[src/rtl/ld_exec_unit.sv]
// ld_exec_unit -- single-outstanding load execution engine.
//
// Takes one load at a time from the load buffer, issues a word-aligned
// read to the data cache, extracts and sign/zero-extends the requested
// byte/half/word, then broadcasts the result with its ROB tag.
//
// Optional build macro: LD_EXEC_TIMEOUT_EN
//   defined   -> WAIT/DRAIN watchdog of TIMEOUT_CYCLES cycles; expiry in WAIT
//                reissues the same request, expiry in DRAIN returns to IDLE.
//   undefined -> WAIT/DRAIN wait indefinitely for dc_resp_valid.
//
// Handshakes: a transfer happens on a rising clock edge where valid and
// ready are both high. A producer holding valid keeps its payload stable
// until that edge and never withdraws valid on its own (flush and reset
// excepted). dc_resp_valid is a one-cycle strobe without backpressure.
//
// Ports:
//   clk, rst_aL              clock, asynchronous active-low reset
//   ld_valid/ld_ready        load-buffer dequeue handshake
//   ld_addr/ld_width/ld_rob_id  load payload (funct3 width code)
//   dc_req_valid/dc_req_ready/dc_req_addr  cache read request
//   dc_resp_valid/dc_resp_data             cache read response
//   bcast_valid/bcast_ready/bcast_rob_id/bcast_data  result broadcast
//   flush                    squash the in-flight load
//   busy                     high whenever not IDLE
//   dbg_state                current FSM state encoding (debug/checkers)
module ld_exec_unit #(
    parameter int ADDR_WIDTH     = 32,
    parameter int DATA_WIDTH     = 32,
    parameter int ROB_ID_WIDTH   = 6,
    parameter int TIMEOUT_CYCLES = 64
) (
    input  logic                    clk,
    input  logic                    rst_aL,
    input  logic                    ld_valid,
    output logic                    ld_ready,
    input  logic [ADDR_WIDTH-1:0]   ld_addr,
    input  logic [2:0]              ld_width,
    input  logic [ROB_ID_WIDTH-1:0] ld_rob_id,
    output logic                    dc_req_valid,
    input  logic                    dc_req_ready,
    output logic [ADDR_WIDTH-1:0]   dc_req_addr,
    input  logic                    dc_resp_valid,
    input  logic [DATA_WIDTH-1:0]   dc_resp_data,
    output logic                    bcast_valid,
    input  logic                    bcast_ready,
    output logic [ROB_ID_WIDTH-1:0] bcast_rob_id,
    output logic [DATA_WIDTH-1:0]   bcast_data,
    input  logic                    flush,
    output logic                    busy,
    output logic [2:0]              dbg_state
);

    typedef enum logic [2:0] {
        S_IDLE  = 3'd0,
        S_REQ   = 3'd1,
        S_WAIT  = 3'd2,
        S_BCAST = 3'd3,
        S_DRAIN = 3'd4
    } state_t;

    state_t                  r_state;
    state_t                  w_next;
    logic [ADDR_WIDTH-1:0]   r_addr;
    logic [2:0]              r_width;
    logic [ROB_ID_WIDTH-1:0] r_rob_id;
    logic [DATA_WIDTH-1:0]   r_data;
    logic                    w_accept;
    logic                    w_take_resp;
    logic                    w_tmo_expire;
    logic [7:0]              w_byte;
    logic [15:0]             w_half;
    logic [DATA_WIDTH-1:0]   w_ext;

    // Watchdog: counts cycles spent in WAIT or DRAIN, cleared whenever the
    // state changes so each WAIT/DRAIN visit gets a full window.
`ifdef LD_EXEC_TIMEOUT_EN
    localparam int TMO_W = $clog2(TIMEOUT_CYCLES + 1);
    logic [TMO_W-1:0] r_tmo_cnt;

    always_ff @(posedge clk or negedge rst_aL) begin
        if (!rst_aL) begin
            r_tmo_cnt <= '0;
        end else if (w_next != r_state) begin
            r_tmo_cnt <= '0;
        end else if (r_state == S_WAIT || r_state == S_DRAIN) begin
            r_tmo_cnt <= r_tmo_cnt + 1'b1;
        end
    end

    // The last waiting cycle is the one where the count would reach the limit.
    assign w_tmo_expire = (r_state == S_WAIT || r_state == S_DRAIN) &&
                          (r_tmo_cnt == TMO_W'(TIMEOUT_CYCLES - 1));
`else
    logic w_unused_tmo;
    assign w_unused_tmo = (TIMEOUT_CYCLES == 0);
    assign w_tmo_expire = 1'b0;
`endif

    // Lane extraction from the aligned word using the latched byte offset.
    always_comb begin
        w_byte = dc_resp_data[{r_addr[1:0], 3'b000} +: 8];
        w_half = dc_resp_data[{r_addr[1], 4'b0000} +: 16];
        case (r_width)
            3'b000:  w_ext = {{(DATA_WIDTH-8){w_byte[7]}}, w_byte};
            3'b001:  w_ext = {{(DATA_WIDTH-16){w_half[15]}}, w_half};
            3'b100:  w_ext = {{(DATA_WIDTH-8){1'b0}}, w_byte};
            3'b101:  w_ext = {{(DATA_WIDTH-16){1'b0}}, w_half};
            default: w_ext = dc_resp_data;  // lw and reserved codes
        endcase
    end

    always_ff @(posedge clk or negedge rst_aL) begin
        if (!rst_aL) begin
            r_state <= S_IDLE;
        end else begin
            r_state <= w_next;
        end
    end

    // Next state and outputs; flush outranks every other event.
    always_comb begin
        w_next       = r_state;
        w_accept     = 1'b0;
        w_take_resp  = 1'b0;
        ld_ready     = 1'b0;
        dc_req_valid = 1'b0;
        bcast_valid  = 1'b0;
        case (r_state)
            S_IDLE: begin
                ld_ready = ~flush;
                if (!flush && ld_valid) begin
                    w_accept = 1'b1;
                    w_next   = S_REQ;
                end
            end
            S_REQ: begin
                dc_req_valid = 1'b1;
                if (flush) begin
                    w_next = S_IDLE;
                end else if (dc_req_ready) begin
                    w_next = S_WAIT;
                end
            end
            S_WAIT: begin
                if (flush) begin
                    w_next = S_DRAIN;
                end else if (dc_resp_valid) begin
                    w_take_resp = 1'b1;
                    w_next      = S_BCAST;
                end else if (w_tmo_expire) begin
                    w_next = S_REQ;
                end
            end
            S_BCAST: begin
                bcast_valid = 1'b1;
                if (flush || bcast_ready) begin
                    w_next = S_IDLE;
                end
            end
            S_DRAIN: begin
                // The response of the squashed load is swallowed here.
                if (dc_resp_valid || w_tmo_expire) begin
                    w_next = S_IDLE;
                end
            end
            default: w_next = S_IDLE;
        endcase
    end

    always_ff @(posedge clk or negedge rst_aL) begin
        if (!rst_aL) begin
            r_addr   <= '0;
            r_width  <= '0;
            r_rob_id <= '0;
            r_data   <= '0;
        end else begin
            if (w_accept) begin
                r_addr   <= ld_addr;
                r_width  <= ld_width;
                r_rob_id <= ld_rob_id;
            end
            if (w_take_resp) begin
                r_data <= w_ext;
            end
        end
    end

    assign dc_req_addr  = {r_addr[ADDR_WIDTH-1:2], 2'b00};
    assign bcast_rob_id = r_rob_id;
    assign bcast_data   = r_data;
    assign busy         = (r_state != S_IDLE);
    assign dbg_state    = r_state;

endmodule
[config.mk]
export PLATFORM = asap7
export DESIGN_NAME = ld_exec_unit
export DESIGN_NICKNAME = d
export VERILOG_FILES = /design/src/rtl/ld_exec_unit.sv
export SDC_FILE = /design/constraint.sdc
export NUM_CORES = 1
export LEC_CHECK = 0
export BUFFER_PORTS_ARGS = -buffer_cell BUFx2_ASAP7_75t_R
export CORE_MARGIN = 3
export CORE_UTILIZATION = 40
export CORNER = TC
export CTS_BUF_LIST = BUFx16f_ASAP7_75t_R
export DETAILED_ROUTE_END_ITERATION = 6
export PLACE_DENSITY = 0.76
export SYNTH_ARGS = -nofsm -noshare
export SYNTH_HDL_FRONTEND = slang
export SYNTH_SLANG_ARGS = --single-unit
[constraint.sdc]
# times in ps, capacitances in fF
create_clock -name clk -period 290 [get_ports clk]
set_input_delay 14.5 -clock clk [delete_from_list [all_inputs] [get_ports clk]]
set_output_delay 14.5 -clock clk [all_outputs]
set_load 0.5 [all_outputs]
==> results.md, run 1 <==
Global route:
- The wire length of the first global-routing pass is 2550 um.
- The total track usage is 6.06%.
- Entering global routing, the biggest net connects 83 pins.
- The number of global-route vias before repair is 4563.
- The overall overflow remaining after global route is 0.

Floorplan:
- The width of the chip is 18.3 um.
- The core area is 145 um2.
- The I/O pin count is 157.
- The die is 18.3 um tall.
- The starting utilization of the core area is 41.6%.
- Row generation in the floorplan step produced 44 rows.
- The die covers 334 um2.

STA:
- The summed negative setup slack over all endpoints is 0 ps.
- The relative max-transition margin is 59.4%.
- The portion of the clock cycle consumed by the worst path in the final layout is 98.5%.
- The routed design could run at a clock period as short as 286 ps.
- The total of endpoints with negative setup slack in the final report is 0.
- Across all setup checks in the final design, the least slack found is 4.34 ps.
- The number of hold violations in the final report is 0.
- The worst-case clock skew is 3.67 ps.
- The maximum clock frequency is 3500 MHz.
- The transition time of the tightest slew-check pin is 130 ps.
- The final-report max-slew violation count is 0.

Clocking:
- The root buffer cell is BUFx16f_ASAP7_75t_R.
- The depth of the CTS H-tree is 3.
- Clock tree synthesis found a total of 76 sinks.
- The TritonCTS clock tree is built.
- Counting along the longest clock path gives a buffer depth of 2.
- After clock tree synthesis, the clock-pin slew on the worst setup and hold paths is 11 ps.
- The clock latency on the worst-skew pair is 48 ps.
- Buffers inserted during clock tree synthesis total 9.

Placement:
- The final weighted congestion in routability-driven placement is 0.549.
- The HPWL reported at the end of detailed placement is 1360 um.
- Buffers placed on the I/O ports in this run total 154.
- Counting tap cells, the placed design contains a total of 717 instances.
- Before CTS, the worst setup slack after placement is -7.41 ps.

Synth:
- Synthesis inferred 76 register bits.
- The post-synth design cell area is 60.2 um2.
- Synthesis produced 446 cells.
- The number of different library cells used by synthesis comes to 27.
- For this run, the number of Yosys warnings is 1.
- The fraction of the yosys area taken by sequential cells is 47.8%.
- The average cell area after synthesis is 0.135 um2.

Final layout:
- The final antenna diode count is 0.
- Compared with the post-synthesis result, the final layout area differs by 36.9%.
- In the layout the commonest cells are BUFx2_ASAP7_75t_R (212), INVx1_ASAP7_75t_R (77), DFFASRHQNx1_ASAP7_75t_R (76), TIEHIx1_ASAP7_75t_R (76), AO21x1_ASAP7_75t_R (59).
- The fraction of final layout cells sized beyond drive strength 1 is 42.1%.
- The library cell used most frequently in the layout, excluding fill and tap cells, is BUFx2_ASAP7_75t_R.
- At the end of the flow, the number of nets in the layout was 785.
- The non-filler instance count after layout is 798.

Pwr:
- The clock network fraction of design power is 19.6%.
- The power after layout is 0.00184 W.
- The switching part of the total is 34.7%.
- Of the total power, combinational logic draws 44.9%.
- The internal power of the cells totals 0.00120 W.
- The static leakage power is 58.1 nW.
- The analysis attributes to net switching a power of 0.000637 W.
- The peak supply drop is 5.98 mV.
- Of the total power, registers draw 35.5%.
- In this run the power density over the cells is 22300 nW/um2.

Setup path:
- At the worst endpoint, the required time is 313 ps.
- The delay contributed by the slowest stage of the critical path is 64 ps.
- The signal on the critical path passes through BUFx3 > NAND2x1 > OA211x2 > OR4x1 > AO22x2 > BUFx4f > AOI22x1.
- The worst register-to-register path has a depth of 7.
- The number of stages on the worst setup path is 7.
- The worst setup path is captured at a register.
- The maximum net fanout on the critical path is 6.
- The category of the worst setup path launch point is a register.
- The number of buffers and inverters on the critical path is 2.
- The critical path's slowest cell is DFFASRHQNx1_ASAP7_75t_R.
- The arrival time at the worst endpoint is 308 ps.
- The worst setup path is of the reg -> reg kind.
- The cell family with the largest share of critical-path delay is compound AO/OA/AOI/OAI gates.

Route:
- Before antenna repair, the detailed router went through 4 iterations.
- For this run, design rule violations remaining after detail routing come to 0.
- The detailed-routing wirelength on M2 is 555 um.
- Summing over every cut layer, the via total after detailed routing is 4810.
- After the first detailed-routing iteration, the DRC count stood at 173.
- The average wire length per cell after detail routing is 2.17 um.
- The total M4 wirelength after detailed routing is 351 um.
- The routed wire length on M3 is 704 um.
- In the routed layout, each cell is associated on average with a via count of 6.03.
- Once detail routing completed, the nets flagged for antenna violations numbered 0.
- After detailed routing, the total wire length is 1730 um.

Job:
- The number of max-cap violations is 0.

Min path:
- The kind of path behind the tightest hold check is in -> async.

Run status:
- The run finished with clean final reports.
==> per-layer routing <==
metal | part of all wire [%] | track usage (%)
M2 | 32 | 11.5
M3 | 41 | 10.1
M4 | 20 | 5.74
M5 | 6.8 | 2.81
M6 | 0 | 0
M7 | 0 | 0
==> repair_timing <==
| action | in CTS | in global routing |
|---|---|---|
| cloned | 0 | 1 |
| hold endpoints to repair | 85 | 0 |
| endpoints found under the setup margin | 17 | 17 |
| pin swaps | 1 | 1 |
| setup buffers | 3 | 3 |
| hold buffers | 58 | 0 |
| gates resized for setup | 0 | 4 |
==> synth_stat cells, drive strengths merged <==
cell type / number / area [um2]
INV: 81 / 3.59
DFFASRHQN: 76 / 28.8
AO21: 59 / 5.16
BUF: 56 / 4.69
NOR2: 42 / 3.67
NAND2: 33 / 2.89
AOI22: 24 / 3.50
OA21: 14 / 1.43
AND2: 13 / 1.14
OA211: 10 / 1.17
AOI21: 7 / 0.816
OA22: 7 / 1.02
OR2: 6 / 0.525
AND3: 5 / 0.437
AO22: 4 / 0.539
OAI21: 2 / 0.233
OR4: 2 / 0.204
AND4: 1 / 0.102
AO32: 1 / 0.117
OR5: 1 / 0.117
TIEHI: 1 / 0.0437
TIELO: 1 / 0.0437
==> cells by family (layout without fill, tap and decap cells) <==
kind of cell,count (synthesis),in the layout,synth area share [%]
flip-flops,76,76,47.8
AND/OR/NAND/NOR,103,103,15.1
AO/OA/AOI/OAI,128,128,23.2
other,2,78,0.145
buffers and inverters,137,325,13.7
==> sequential cells by signal, summed over array words and instances (netlist names) <==
name and cells:
bcast_data 32, bcast_rob_id 6, dbg_state 3, r_addr 32
r_width 3
==> path summary, 6_finish.rpt <==
kind                                       startpoint                    endpoint  slack (ps)
max                             r_addr[1]$_DFFE_PN0P_  bcast_data[23]$_DFFE_PN0P_           4
min                                            rst_aL  bcast_data[26]$_DFFE_PN0P_           4
max reg2reg                     r_addr[1]$_DFFE_PN0P_  bcast_data[23]$_DFFE_PN0P_           4
min reg2reg                bcast_data[29]$_DFFE_PN0P_  bcast_data[29]$_DFFE_PN0P_          57
max in group asynchronous                      rst_aL       r_addr[2]$_DFFE_PN0P_         180
min in group clk                          ld_addr[20]      r_addr[20]$_DFFE_PN0P_           5
==> per-stage QoR <==
step,util [%],hold slack [ps],cell area (um2)
3_3_place_gp,51.1,39.1,74.0
4_1_cts,56.6,2.79,82.0
3_5_place_dp,51.1,39.4,74.0
5_1_grt,56.9,4.64,82.4
2_1_floorplan,-,-6.66,63.6
6_report,56.9,4.31,82.4
==> final cells by class <==
type	count	area, um2
Timing Repair Buffer	228	17.5
Tie cell	78	3.41
Fill cell	699	62.5
Inverter	81	3.60
Clock buffer	9	2.89
Multi-Input combinational cell	231	23.1
Sequential cell	76	28.8
Clock inverter	7	0.525
Tap cell	88	2.57
==> power groups by stage <==
stage               logic (W)  registers [W]  clock network (W)
global route         0.000880       0.000664           0.000374
global placement     0.000788       0.000658                  0
CTS                  0.000819       0.000656           0.000363
detailed placement   0.000798       0.000660                  0
finish               0.000825       0.000654           0.000360
floorplan            0.000610       0.000634                  0
Power figures use the tool's default switching activity.
==> run 2: changes to the inputs <==
PLACE_DENSITY = 0.69   (was 0.76)
==> run 2 against run 1 <==
Against the previous run: clock power down 1%; register-to-register slack improved by 5 ps; critical path type unchanged; setup slack better by 5.5 ps; critical endpoint is now bcast_data[13]$_DFFE_PN0P_; hold slack improved by 0.20 ps; via count is 2.0% lower; combinational power down 2%; non-clock buffer count unchanged; global-route usage is essentially flat.
==> results.md, run 2 (synthesized netlist as in run 1, its figures left out) <==
Clocking:
- The maximum root-to-sink buffer count is 2 (unchanged).
- The root buffer cell is BUFx16f_ASAP7_75t_R.
- The register clock-pin slew on the reported worst setup and hold paths is 11 ps (about the same).
- The TritonCTS clock tree is built.
- The clock latency on the worst-skew pair is 48 ps (about the same).
- The number of clock sinks came to 76 (unchanged).
- The depth of the CTS H-tree is 3 (unchanged).
- The CTS buffer count is 9 (unchanged).

Pwr:
- The switching part of the total was 34.4% (-0.23 points).
- The power share of the combinational group is 44.6% (-0.3 points).
- The internal power is 0.00119 W (-0.71%).
- The static leakage power was 57.9 nW (-0.32%).
- The peak supply drop is 5.37 mV (-10%).
- The clock network fraction of design power is 19.5% (about the same).
- The sequential fraction of design power is 36.0% (+0.5 points).
- The switching power of the nets is 0.000626 W (-1.7%).
- The cell area power density is 22100 nW/um2 (-0.78%).

Global route:
- The maximum number of pins on one net before global-route repair was 77 (-7.2%).
- The number of global-route vias before repair came to 4606 (+0.94%).
- The overall overflow remaining after global route is 0 (unchanged).
- The total track usage is 6.08% (+0.022 points).
- The wire length of the first global-routing pass was 2550 um (+0.16%).

STA:
- The relative max-transition margin came to 55.4% (-4.0 points).
- The transition time of the tightest slew-check pin is 143 ps (+12.7 ps).
- The worst-case clock skew was 3.62 ps (-0.0478 ps).
- The time the final worst path needs with I/O delays and setup came to 280 ps (-5.45 ps).
- The final worst hold slack came to 4.52 ps (+0.203 ps).
- The summed negative setup slack over all endpoints is 0 ps (unchanged).
- The total of endpoints with negative setup slack in the final report is 0 (unchanged).
- The number of hold violations in the final report is 0 (unchanged).
- The final-report max-slew violation count came to 0 (unchanged).
- The maximum clock frequency came to 3570 MHz (+1.9%).
- The portion of the clock cycle consumed by the worst path in the final layout was 96.6% (-1.9 points).
- Setup repair after global routing left no endpoint under its margin.

Final layout:
- The signed area change from the synthesized netlist to the final layout is 36.5%.
- In the layout the commonest cells are BUFx2_ASAP7_75t_R (212), INVx1_ASAP7_75t_R (78), DFFASRHQNx1_ASAP7_75t_R (76), TIEHIx1_ASAP7_75t_R (76), AO21x1_ASAP7_75t_R (59).
- The final antenna diode count is 0 (unchanged).
- The most frequent standard cell in the layout excluding fill and tap cells is BUFx2_ASAP7_75t_R.
- The fraction of final layout cells sized beyond drive strength 1 was 42.0% (-0.14 points).
- The final net count is 785 (unchanged).

Setup path:
- The delay contributed by the slowest stage of the critical path is 75 ps (+11 ps).
- The arrival time at the worst endpoint was 304 ps (-4 ps).
- The nature of the critical path endpoint is a register.
- The maximum net fanout on the critical path is 8 (+2).
- The signal on the critical path passes through NAND2x1 > OA211x2 > OR4x1 > BUFx3 > OA21x2 > AOI22x1.
- The required time of the critical path is 314 ps (about the same).
- The critical path class is reg -> reg.
- Among all stages on the critical path, the largest delay is contributed by DFFASRHQNx1_ASAP7_75t_R.
- The category of the worst setup path launch point is a register.

Route:
- The post-detailed-route DRC marker count was 0 (unchanged).
- The number of nets still failing antenna checks after routing is 0 (unchanged).
- The wire length reported by the detailed router is 1710 um (-1.4%).
- The average wire length per cell after detail routing is 2.14 um (-1.4%).
- The first-iteration detailed-routing DRC count is 132 (-24%).
- The via count is 4712 (-2.0%).
- The number of iterations in the first detailed-routing pass is 4 (unchanged).
- The via density per instance is 5.90 (-2.0%).

Job:
- The number of max-cap violations is 0 (unchanged).

Min path:
- The worst hold path belongs to the class in -> reg.

Run status:
- The run finished with clean final reports.

Floorplan:
- The width of the chip is 18.3 um (unchanged).
- The die span in y is 18.3 um (unchanged).
- The core area is 145 um2 (unchanged).
- The I/O pin count is 157 (unchanged).
- The die area came to 334 um2 (unchanged).
- The starting utilization of the core area is 41.6% (unchanged).
- The count of standard-cell rows was 44 (unchanged).

Placement:
- The HPWL reported at the end of detailed placement is 1350 um (-0.48%).
- The final weighted congestion in routability-driven placement is 0.542 (-1.2%).
- The number of input and output port buffers inserted came to 154 (unchanged).
==> run 2: stage by stage <==
stage | instance area [um2] | std cells | total power (W) | util (%) | setup slack, ps
floorplan | 63.6 | 522 | 0.00124 | - | 5.63
global placement | 74.2 | 719 | 0.00145 | 51.1 | 7.44
detailed placement | 74.2 | 719 | 0.00146 | 51.1 | 1.72
CTS | 81.7 | 793 | 0.00183 | 56.4 | 5.87
global route | 82.2 | 798 | 0.00190 | 56.7 | 2.40
finish | 82.2 | 798 | 0.00182 | 56.7 | 9.79
==> run 2: final timing paths <==
kind / start / end / slack [ps] / depth (start not counted)
max in group asynchronous: rst_aL / r_addr[2]$_DFFE_PN0P_ / 235 / 3
worst min register to register: bcast_data[8]$_DFFE_PN0P_ / bcast_data[8]$_DFFE_PN0P_ / 57 / 1
worst max register to register: r_addr[1]$_DFFE_PN0P_ / bcast_data[13]$_DFFE_PN0P_ / 10 / 6
worst min-delay path: ld_addr[24] / r_addr[24]$_DFFE_PN0P_ / 5 / 3
worst max-delay path: r_addr[1]$_DFFE_PN0P_ / bcast_data[13]$_DFFE_PN0P_ / 10 / 6
min in group asynchronous: rst_aL / bcast_data[19]$_DFFE_PN0P_ / 10 / 3
==> run 2: layout make-up <==
type / count / area (um2)
fillers: 739 / 62.8
clock inverters: 7 / 0.437
inverters: 81 / 3.60
repair buffers: 228 / 17.4
tie cells: 78 / 3.41
well taps: 88 / 2.57
flip-flops and latches: 76 / 28.8
multi-input cells: 231 / 23.1
clock buffers: 9 / 2.89
==> run 2: critical path, delay by kind of cell (launching register included) <==
| family | cells | cell delay (ps) |
|---|---|---|
| compound gates | 3 | 98 |
| buf+inv | 1 | 22 |
| flops | 1 | 75 |
| simple gates | 2 | 58 |
==> run 2: layer usage <==
layer  wire length (um)  GRT usage [%]  up-vias
M2                  547           11.1     2484
M3                  704           10.4      317
M5                  140           3.44        0
M6                    0              0        0
M4                  312           5.48       80
M7                    0              0        -
M1                    -              -     1831
==> run 2: power by group through the flow <==
stage	logic (W)	registers, W	clock network [W]
final	0.000811	0.000654	0.000355
after global routing	0.000869	0.000665	0.000370
after CTS	0.000815	0.000658	0.000358
after detailed placement	0.000798	0.000662	0
after global placement	0.000788	0.000660	0
after floorplan	0.000610	0.000634	0
==> run 2: timing repair <==
item | in CTS | in global routing
setup buffers | 0 | 5
endpoints found under the hold margin | 66 | 0
endpoints found under the setup margin | 1 | 10
pin swaps | 0 | 1
resized for setup | 1 | 0
hold buffers | 58 | 0
cloned | 0 | 0
==> run 3: changes to the inputs <==
CORE_MARGIN = default   (was 3)
PLACE_DENSITY = 0.66   (was 0.69)
clock period = 305 ps   (was 290 ps; I/O delays follow)
==> run 3 against run 2 <==
Against the previous run: utilization down 1.5 points; cell area fell by 0.50%; clock skew is 0.52 ps lower; combinational power decreased by 7.6%; highest routed layer unchanged; largest power group unchanged; wire length fell by 19%; sequential power is 4.6% lower; final cell count fell by 0.75%.
==> results.md, run 3 (synthesized netlist as in run 1, its figures left out) <==
Run status:
- The flow ran to the end, and the final reports show no timing, DRC or antenna violations.

Clocking:
- The clock latency on the worst-skew pair is 47 ps (about the same).
- The depth of the CTS H-tree is 3 (unchanged).
- The register clock-pin slew on the reported worst setup and hold paths was 10 ps (about the same).
- The maximum root-to-sink buffer count was 2 (unchanged).
- The CTS buffer count is 9 (unchanged).
- The post-cts repair resize count is 0 (-1).
- The TritonCTS clock tree is built.
- The number of clock sinks was 76 (unchanged).
- The root buffer cell is BUFx16f_ASAP7_75t_R.

STA:
- The final-report max-slew violation count is 0 (unchanged).
- The transition time of the tightest slew-check pin was 179 ps (+36.3 ps).
- The portion of the clock cycle consumed by the worst path in the final layout is 96.6% (about the same).
- The number of hold violations in the final report came to 0 (unchanged).
- The time the final worst path needs with I/O delays and setup came to 295 ps (+14.3 ps).
- Setup repair after global routing left no endpoint under its margin.
- The total of endpoints with negative setup slack in the final report is 0 (unchanged).
- The worst-case clock skew is 3.10 ps (-0.518 ps).
- The relative max-transition margin is 44.1% (-11 points).
- The summed negative setup slack over all endpoints is 0 ps (unchanged).
- The maximum clock frequency is 3400 MHz (-4.9%).

Final layout:
- In the layout the commonest cells are BUFx2_ASAP7_75t_R (210), INVx1_ASAP7_75t_R (80), DFFASRHQNx1_ASAP7_75t_R (76), TIEHIx1_ASAP7_75t_R (76), AO21x1_ASAP7_75t_R (59).
- The fraction of final layout cells sized beyond drive strength 1 is 41.0% (-0.95 points).
- The area growth from synthesis to layout is 35.8%.
- The final net count was 778 (-0.89%).
- The number of fill cells is 765 (+3.5%).
- The final antenna diode count was 0 (unchanged).
- The most frequent standard cell in the layout excluding fill and tap cells is BUFx2_ASAP7_75t_R.

Floorplan:
- The core area is 148 um2 (+2.3%).
- The starting utilization of the core area is 40.6% (-0.92 points).
- The count of standard-cell rows is 45 (+2.3%).
- The die area is 204 um2 (-39%).
- The die span in y is 14.3 um (-22%).
- The I/O pin count is 157 (unchanged).
- The width of the chip is 14.3 um (-22%).

Route:
- The first-iteration detailed-routing DRC count is 102 (-23%).
- The number of iterations in the first detailed-routing pass was 3 (-1).
- The wire length reported by the detailed router is 1380 um (-19%).
- The post-detailed-route DRC marker count was 0 (unchanged).
- The via density per instance is 5.94 (+0.67%).
- The total M4 wirelength after detailed routing is 145 um (-54%).
- The detailed-routing wirelength on M2 is 522 um (-4.6%).
- The top metal layer carrying routed signals is M5.
- The routed wire length on M3 is 651 um (-7.5%).
- The number of nets still failing antenna checks after routing is 0 (unchanged).
- The average wire length per cell after detail routing is 1.74 um (-18%).
- The via count was 4708 (-0.085%).

Global route:
- The overall overflow remaining after global route is 0 (unchanged).
- The maximum number of pins on one net before global-route repair is 83 (+7.8%).
- The number of global-route vias before repair is 4629 (+0.50%).
- The total track usage is 8.39% (+2.3 points).
- The wire length of the first global-routing pass was 2210 um (-13%).

Min path:
- The kind of path behind the tightest hold check is in -> reg.

Setup path:
- The critical path class is reg -> reg.
- The delay contributed by the slowest stage of the critical path came to 82 ps (+7 ps).
- The worst setup path is launched from a register.
- The number of buffers and inverters on the critical path is 2 (+1).
- The nature of the critical path endpoint is a register.
- The arrival time at the worst endpoint is 323 ps (+19 ps).
- The signal on the critical path passes through BUFx3 > INVx1 > AND2x2 > AO22x1 > AO22x1 > OA22x2.
- The critical path's slowest cell is DFFASRHQNx1_ASAP7_75t_R.
- The register-to-register path setup slack is 10 ps (about the same).
- The maximum net fanout on the critical path is 10 (+2).
- The cell family with the largest share of critical-path delay is flip-flops.
- The most prevalent standard cell on the critical path is AO22x1_ASAP7_75t_R.
- The required time of the critical path is 333 ps (+20 ps).

Pwr:
- The switching power of the nets came to 0.000576 W (-8.1%).
- The power share of the combinational group is 44.0% (-0.6 points).
- The cell area power density is 20800 nW/um2 (-6.1%).
- The internal power is 0.00113 W (-5.7%).
- The peak supply drop is 4.42 mV (-18%).
- The sequential fraction of design power is 36.7% (+0.7 points).
- The switching part of the total came to 33.8% (-0.58 points).
- The power after layout was 0.00170 W (-6.5%).
- The clock network fraction of design power is 19.3% (-0.2 points).
- The static leakage power is 57.7 nW (-0.35%).

Placement:
- The number of input and output port buffers inserted came to 154 (unchanged).
- The HPWL reported at the end of detailed placement is 1050 um (-22%).
- The final weighted congestion in routability-driven placement is 0.576 (+6.2%).

Job:
- The number of max-cap violations is 0 (unchanged).
-- run 3: power by group through the flow --
stage          Combinational (W)  Sequential [W]  Clock [W]
6_report                0.000749        0.000624   0.000328
2_1_floorplan           0.000580        0.000603          0
4_1_cts                 0.000751        0.000624   0.000331
3_5_place_dp            0.000738        0.000627          0
5_1_grt                 0.000794        0.000634   0.000342
3_3_place_gp            0.000729        0.000626          0
-- run 3: area by class of cell --
type / instances / area, um2 / area share, %
multi-input cells: 231 / 23.1 / 28.2
inverters: 81 / 3.59 / 4.38
flip-flops and latches: 76 / 28.8 / 35.2
repair buffers: 221 / 17.1 / 20.9
clock inverters: 6 / 0.335 / 0.410
tie cells: 78 / 3.41 / 4.17
clock buffers: 9 / 2.89 / 3.53
well taps: 90 / 2.62 / 3.21
-- run 3: worst min-delay path, cell delays in order --
cell	delay [ps]
BUFx2_ASAP7_75t_R	20
NAND2x1_ASAP7_75t_R	13
AOI22x1_ASAP7_75t_R	11
-- run 3: metrics by stage --
step / hold slack (ps) / utilization [%] / area, um2 / setup WS [ps] / cells
after floorplan: -5.91 / - / 63.6 / 20.6 / 522
after global placement: 39.9 / 50.1 / 74.3 / 14.3 / 719
after detailed placement: 40.1 / 50.1 / 74.3 / 8.42 / 719
after CTS: 0.198 / 55.0 / 81.6 / 7.20 / 790
after global routing: 1.13 / 55.2 / 81.8 / 1.52 / 792
final: 1.89 / 55.2 / 81.8 / 10.5 / 792
-- run 3: final timing paths --
check / cells past startpoint / end / start
worst min register to register: 1 / bcast_data[12]$_DFFE_PN0P_ / bcast_data[12]$_DFFE_PN0P_
min in group asynchronous: 2 / bcast_data[22]$_DFFE_PN0P_ / rst_aL
max in group asynchronous: 3 / bcast_rob_id[0]$_DFFE_PN0P_ / rst_aL
worst max register to register: 6 / bcast_data[7]$_DFFE_PN0P_ / r_addr[1]$_DFFE_PN0P_
worst max-delay path: 6 / bcast_data[7]$_DFFE_PN0P_ / r_addr[1]$_DFFE_PN0P_
worst min-delay path: 3 / bcast_data[29]$_DFFE_PN0P_ / dc_resp_data[29]
-- run 3: repair_timing --
| action | in CTS | in global routing |
|---|---|---|
| endpoints found under the setup margin | 0 | 13 |
| hold buffers | 56 | 0 |
| setup buffers | 0 | 2 |
| endpoints found under the hold margin | 59 | 0 |
-- run 3: layer usage --
metal	track usage, %	vias to the layer above
M7	0	-
M6	0	0
M3	15.9	290
M1	-	1816
M5	3.13	0
M2	18.2	2529
M4	4.09	73
